--- config.mk ---
export PLATFORM = ihp-sg13g2
export DESIGN_NAME = instr_mem
export DESIGN_NICKNAME = d
export VERILOG_FILES = /design/src/rtl/instr_mem.sv
export SDC_FILE = /design/constraint.sdc
export NUM_CORES = 2
export LEC_CHECK = 0
export BUFFER_PORTS_ARGS = -buffer_cell sg13g2_buf_4
export CORE_UTILIZATION = 37
export DETAILED_ROUTE_END_ITERATION = 16
export SYNTH_ARGS = -nofsm -noshare
export SYNTH_HDL_FRONTEND = slang
export SYNTH_SLANG_ARGS = --single-unit
--- constraint.sdc ---
create_clock -name clk -period 4 [get_ports clk]
set_input_delay 0.8 -clock clk [delete_from_list [all_inputs] [get_ports clk]]
set_output_delay 0.8 -clock clk [all_outputs]
set_load 0.05 [all_outputs]
--- src/rtl/instr_mem.sv ---
// Writable instruction memory: images the boot program after reset, then serves
// registered fetches in RUN and accepts host writes while halted in LOAD.
module instr_mem #(
    parameter int DATA_W = 16,
    parameter int ADDR_W = 8,
    parameter int DEPTH  = 256
) (
    input  logic              clk,
    input  logic              rst,
    output logic              ready,
    input  logic              fetch_req,
    input  logic [ADDR_W-1:0] fetch_addr,
    output logic              fetch_valid,
    output logic [DATA_W-1:0] fetch_instr,
    output logic              fetch_err,
    input  logic              ld_start,
    input  logic              ld_we,
    input  logic [ADDR_W-1:0] ld_addr,
    input  logic [DATA_W-1:0] ld_data,
    input  logic              ld_done,
    output logic              ld_busy,
    output logic              ld_err
);

    localparam int              IDX_W   = (DEPTH > 1) ? $clog2(DEPTH) : 1;
    localparam logic [ADDR_W:0] DEPTH_C = (ADDR_W + 1)'(DEPTH);
    localparam logic [ADDR_W-1:0] LAST_C = ADDR_W'(DEPTH - 1);

    typedef enum logic [1:0] {S_INIT, S_RUN, S_LOAD} state_t;

    state_t            r_state;
    state_t            w_next;
    logic [ADDR_W-1:0] r_cnt;
    logic [DATA_W-1:0] r_mem [DEPTH];

    logic              r_ready;
    logic              r_busy;
    logic              r_fvalid;
    logic              r_ferr;
    logic              r_lderr;
    logic [DATA_W-1:0] r_finstr;

    logic              w_fetch_ok;
    logic              w_ld_ok;
    logic              w_fetch_go;
    logic              w_we;
    logic [IDX_W-1:0]  w_widx;
    logic [IDX_W-1:0]  w_ridx;
    logic [DATA_W-1:0] w_wdata;

    // Boot words are 16 bits; wider instruction words are zero-extended.
    function automatic logic [DATA_W-1:0] boot_word(input logic [ADDR_W-1:0] a);
        logic [15:0] w;
        case (a)
            ADDR_W'(0): w = 16'h7202;
            ADDR_W'(1): w = 16'h11CE;
            ADDR_W'(2): w = 16'h211D;
            ADDR_W'(3): w = 16'h4112;
            ADDR_W'(4): w = 16'hF001;
            default:    w = 16'h0000;
        endcase
        return DATA_W'(w);
    endfunction

    assign w_fetch_ok = {1'b0, fetch_addr} < DEPTH_C;
    assign w_ld_ok    = {1'b0, ld_addr} < DEPTH_C;
    assign w_fetch_go = (r_state == S_RUN) && fetch_req;
    assign w_ridx     = fetch_addr[IDX_W-1:0];

    always_ff @(posedge clk) begin
        if (rst) r_state <= S_INIT;
        else     r_state <= w_next;
    end

    always_comb begin
        w_next = r_state;
        case (r_state)
            S_INIT:  if (r_cnt == LAST_C) w_next = S_RUN;
            S_RUN:   if (ld_start)        w_next = S_LOAD;
            S_LOAD:  if (ld_done)         w_next = S_RUN;
            default: w_next = S_INIT;
        endcase
    end

    // Single write port shared by the boot imager and the host loader.
    always_comb begin
        w_we    = 1'b0;
        w_widx  = r_cnt[IDX_W-1:0];
        w_wdata = boot_word(r_cnt);
        if (r_state == S_INIT) begin
            w_we = 1'b1;
        end else if ((r_state == S_LOAD) && ld_we && w_ld_ok) begin
            w_we    = 1'b1;
            w_widx  = ld_addr[IDX_W-1:0];
            w_wdata = ld_data;
        end
    end

    always_ff @(posedge clk) begin
        if (w_we && !rst) r_mem[w_widx] <= w_wdata;
    end

    // ready/ld_busy follow the state one cycle late, matching the handshake timing.
    always_ff @(posedge clk) begin
        if (rst) begin
            r_cnt    <= '0;
            r_ready  <= 1'b0;
            r_busy   <= 1'b0;
            r_fvalid <= 1'b0;
            r_ferr   <= 1'b0;
            r_lderr  <= 1'b0;
            r_finstr <= '0;
        end else begin
            r_ready  <= (r_state == S_RUN);
            r_busy   <= (r_state == S_LOAD);
            r_fvalid <= w_fetch_go;
            r_ferr   <= w_fetch_go && !w_fetch_ok;
            r_lderr  <= (r_state == S_LOAD) && ld_we && !w_ld_ok;
            if (r_state == S_INIT) r_cnt <= r_cnt + 1'b1;
            if (w_fetch_go) r_finstr <= w_fetch_ok ? r_mem[w_ridx] : '0;
        end
    end

    assign ready       = r_ready;
    assign ld_busy     = r_busy;
    assign fetch_valid = r_fvalid;
    assign fetch_err   = r_ferr;
    assign fetch_instr = r_finstr;
    assign ld_err      = r_lderr;

endmodule

# Word level (Yosys, flattened, before mapping)
# Memory sizes are Yosys's and may differ from the RTL's. A register that Yosys moved wholly into a read port is not among the register bits.
# Index checks and enable logic that the tools add are counted.
# W data, S select, Z words.
# word_totals
regBits,13
latchBits,0
ramBits,4096
rom_bits,0
input_bits,38
output_inout_bits,21
elab_cells,37
n_memories,1
# mem_list
memory,words,width,rd,rd_clocked_by_memory_dff,write_ports,line_no,text
r_mem,256,16,1,1,1,34,logic [DATA_W-1:0] r_mem [DEPTH];
# classes
add_sub_neg,1
mul,0
div,0
n_lt_le_gt_ge,0
eq_ne,10
n_shift,0
mux,13
n_bitwise,0
n_reduce_logical,7
# op_table
op,n
$pmux W16 S5,1
$mux W16,2
$eq A8 B2 Y1 const B,2
$mux W8,2
$add A8 B1 Y8 const B,1
$eq A8 B1 Y1 const B,1
$eq A8 B3 Y1 const B,1
$eq A8 B8 Y1 const B,1
$logic_not A8 Y1,1
$mux W2,3
$ne A2 B2 Y1 const B,3
$pmux W2 S3,1
$mux W1,4
$logic_and A1 B1 Y1,3
$reduce_and A3 Y1,1
$eq A2 B1 Y1 const B,1
$eq A2 B2 Y1 const B,1
$logic_not A2 Y1,1
$logic_not A1 Y1,1

# Logic depth before layout (Yosys ltp)
# depth
depth_word,7
depth_mapped,17
depth_no_buf,9

# Least setup slack after synthesis
# OpenSTA, ideal clock, no wires.
# synth_timing
kind,input port to flip-flop
startpoint,input port ld_we
endpoint,memory r_mem[144][10]
arrival_time_ns,2.183
required_time_ns,3.878
setup_slack_ns,1.695
stages,13
path_buffers,7
cell_sequence,buf_1 -> and2_2 -> buf_16 -> mux2_2 -> buf_8 -> nand2b_2 -> buf_8 -> nand2b_2 -> buf_8 -> buf_16 -> nor2_2 -> buf_8 -> mux2_1
# synth_between
elab_chain_cells,6
elab_cells_between_ends,10
# synth_rtl
item,line_no,text
start: declaration,17,"input logic ld_we,"
$logic_and A1 B1 Y1 *,n/a,
$mux W1,92,end else if ((r_state == S_LOAD) && ld_we && w_ld_ok) begin
$mux W1,90,if (r_state == S_INIT) begin
$logic_and A1 B1 Y1,100,if (w_we && !rst) r_mem[w_widx] <= w_wdata;
$mux W1,100,
$mux W1 (implied by the code),100,
end: declaration,34,
# Mark *: on every way between the ends. The rest lies on a longest branch, timed or not.

==> reports/results.md <==
| Metric | Value | Unit |
|:---|:---|:---|
| Flip-flop and latch count after synthesis | 4125 | - |
| Worst-case vdd ir drop | 14900 | uV |
| Wire length the detailed router placed on Metal2 | 436 | mm |
| Clock transition at the register clock pins on the worst setup and hold paths after CTS | 0.03 | ns |
| Final clock period utilization by the worst path | 0.783 | - |
| Number of global-route vias before repair | 144031 | - |
| Cell-by-cell listing of the critical path | buf_4, buf_8, buf_8, buf_2, buf_4, buf_1, nand2_1, nand3_1, o21ai_1, nor4_1, nor4_1, a21oi_1 | - |
| Number of max-fanout violations in the final report | 7 | - |
| Most used standard cell by instance count after synthesis | sg13g2_dfrbpq_1 | - |
| Total clock buffers created by CTS | 713 | - |
| Switching part of the total power | 0.168 | - |
| Metal2 routing resource usage after global routing | 0.250 | - |
| Ratio of cells with drive above 1 in the final layout | 0.0811 | - |
| Final instance area | 418000 | um2 |
| Total setup violations reported at the end of the flow | 0 | - |
| Metal3 layer wire length in the routed design | 416 | mm |
| Type of destination of the critical path | register | - |
| Detail-routed net length per standard cell | 40.5 | um |
| Cell leakage power | 37500 | nW |
| Metal4 Usage GRT | 0.0113 | - |
| Top cell type by total area after synthesis | sg13g2_dfrbpq_1 | - |
| Number of nets in the layout | 22720 | - |
| Count of input and output buffers | 56 | - |
| Post-synth cell types | 43 | - |
| Largest cells by area after synthesis | sg13g2_dfrbpq_1 (56%), sg13g2_mux4_1 (10%), sg13g2_a21oi_1 (6.5%) | - |
| Deepest clock path buffer count | 5 | - |
| Status | finished, violations left | - |
| X dimension of the die | 1.02 | mm |
| Fin Clk Skew | 0.0314 | ns |
| Antenna-violating nets left | 0 | - |
| Largest net degree at the start of global routing | 17 | - |
| Transition at the pin with the smallest max-transition slack | 1.14 | ns |
| Net switching power | 0.0172 | W |
| Half-perimeter wire length after placement | 721 | mm |
| Number of setup buffers added after CTS | 0 | - |
| Shortest period the worst path allows | 3.13 | ns |
| Total wirelength of the detailed-routed design | 920 | mm |
| Number of primary I/O pins | 59 | - |
| Clock Sinks | 4125 | - |
| Area growth from synthesis to layout | 15.7 | % |
| Overall global routing resource usage | 0.109 | - |
| Sequential cell area fraction in the yosys report | 0.559 | - |
| Critical-path top delay cell | sg13g2_nor4_1 | - |
| Drt first pass iters | 6 | - |
| Height of the chip | 1.02 | mm |
| DRC violation count after routing | 0 | - |
| Placeable Area | 975000 | um2 |
| Final Hold Viols | 0 | - |
| Number of gates given a new drive strength after cts | 0 | - |
| Power share of the clock group | 0.386 | - |
| Number of hold buffers added after CTS | 0 | - |
| Relative contribution of sequential cells to total power | 0.559 | - |
| Number of vias in the routed layout | 146768 | - |
| Number of fill cells in the layout | 56010 | - |
| Via count normalized by instance count | 6.46 | - |
| Fmax | 0.319 | GHz |
| Normalized max-slew margin | 0.546 | - |
| Dominant combinational cell family by area after synthesis | multiplexers | - |
| Number of maximum-capacitance violations | 0 | - |
| Global route hottest layer | Metal2 | - |
| Post-synthesis share of cell area spent on and, or, nand and nor gates | 0.101 | - |
| Clock Tree Root | sg13g2_buf_16 | - |
| Critical path class | in2reg | - |
| Mux contribution to synthesized area | 0.140 | - |
| Overall die area | 1050000 | um2 |
| Average instance area after synthesis | 21.6 | um2 |
| Yosys warns | 1 | - |
| Number of DRC markers in iteration 0 | 11529 | - |
| Critical path launch point type | input pin | - |
| Required time of the worst setup path | 4.44 | ns |
| Global-route wire length before repair | 1280 | mm |
| Accumulated negative setup slack | 0 | ns |
| Xor and xnor area share after synthesis | 0.000402 | - |
| Crit path largest cell delay | 0.89 | ns |
| Commonest cells post-synth | sg13g2_dfrbpq_1 (4125), sg13g2_nor2_1 (2706), sg13g2_a21oi_1 (2578) | - |
| Number of antenna violations at the first check in global routing | 29 | - |
| Internal Pwr Total | 0.0849 | W |
| Metal3 track demand over resource | 0.181 | - |
| Max-slew violation count | 0 | - |
| Hold Path Class | reg2reg | - |
| Most used DFF post-synth | sg13g2_dfrbpq_1 | - |
| Portion of synthesized cell area occupied by the leading cell type | 0.559 | - |
| Violations in the final reports | max-fanout violations | - |
| Placed Area | 385000 | um2 |
| Metal4 WL post-DR | 64.6 | mm |
| Largest fanout on the critical path | 8 | - |
| Number of core rows | 261 | - |
| H-tree levels | 7 | - |
| Worst-Skew Late Latency | 0.59 | ns |
| Endpoint arrival time on the critical path | 3.57 | ns |
| Clock tree from TritonCTS | built | - |
| Starting density of the core | 0.371 | - |
| Areal power density over the cells | 244 | nW/um2 |
| RSZ-0062 raised after global routing | no | - |
| Post-synthesis instance area | 361000 | um2 |
| Placer Congestion | 0.547 | - |
| Post-Syn Instances | 16723 | - |
| Compound-cell area share of the yosys netlist | 0.112 | - |
| Combinational cell fraction of total power | 0.056 | - |
| Overflow left after global routing | 0 | - |
| N_taps | 0 | - |
## cells by family (layout without fill, tap and decap cells)
| logic type | Yosys count | after routing |
|---|---|---|
| simple gates | 4709 | 4709 |
| other cells | 2 | 4153 |
| buf+inv | 1897 | 3735 |
| xor+xnor | 10 | 10 |
| mux | 1695 | 1695 |
| compound gates | 4285 | 4285 |
| flops | 4125 | 4125 |
## flip-flops by register name, summed over array words and instances, names as in the netlist
| signal | flops |
|---|---|
| fetch_instr | 16 |
| fetch_valid | 1 |
| ld_busy | 1 |
| r_cnt | 8 |
| r_mem | 4096 |
| r_state | 2 |
| ready | 1 |
## path summary, 6_finish.rpt
| path | from | to | slack, ns | cells past startpoint |
|---|---|---|---|---|
| worst max register to register | r_state[1] | r_mem[158][10] | 1.02 | 12 |
| worst min register to register | r_mem[220][6] | r_mem[220][6] | 0.28 | 2 |
| worst min-delay path | r_mem[220][6] | r_mem[220][6] | 0.28 | 2 |
| worst max-delay path | fetch_addr[2] | fetch_instr[4] | 0.87 | 12 |
## cell usage in the layout, fill, tap and decap left out, types with 707 or more instances in the layout
cell             instances
sg13g2_dfrbpq_1       4125
sg13g2_tiehi          4125
sg13g2_nor2_1         2706
sg13g2_a21oi_1        2578
sg13g2_buf_1          2231
sg13g2_o21ai_1        1308
sg13g2_nand2_1        1159
sg13g2_mux4_1          987
sg13g2_buf_16          722
sg13g2_mux2_1          707
## routing by layer
metal,share of wire,vias up
Metal5,0.0050,-
Metal4,0.070,222
Metal3,0.45,5194
Metal2,0.47,70710
Metal1,-,70642
## area by class of cell
cell class / instances / area (um2) / area share
sequential: 4125 / 202000 / 0.483
multi-input combinational: 10699 / 128000 / 0.305
clock buffer: 717 / 32500 / 0.0778
tie: 4127 / 30000 / 0.0716
timing repair buffer: 2985 / 25700 / 0.0615
inverter: 31 / 176 / 0.000421
antenna: 26 / 142 / 0.000338
clock inverter: 2 / 12.7 / 0.0000304
## power groups by stage
stage	logic (W)	clock network (W)	registers, W
CTS	0.00558	0.0393	0.0571
floorplan	0.00367	0	0.0574
global placement	0.00552	0	0.0575
finish	0.00569	0.0394	0.0571
detailed placement	0.00555	0	0.0575
global route	0.00610	0.0408	0.0571
## per-stage QoR
stage | hold slack [ns] | total power (W) | worst slack (ns) | cells | util
floorplan | 0.260 | 0.0611 | 1.69 | 20848 | -
global placement | 0.270 | 0.0630 | 0.214 | 21966 | 0.395
detailed placement | 0.274 | 0.0630 | 0.264 | 21967 | 0.395
CTS | 0.219 | 0.102 | 1.01 | 22686 | 0.429
global route | 0.196 | 0.104 | 0.797 | 22687 | 0.429
finish | 0.280 | 0.102 | 0.868 | 22712 | 0.429
## worst max-delay path, delay by kind of cell
kind	cells	cell delay, ns
buffers and inverters	6	1.02
and+or+nand+nor	4	1.46
AOI/OAI and AO/OA	2	0.22
Note: power is estimated with default switching activity, not from simulation.
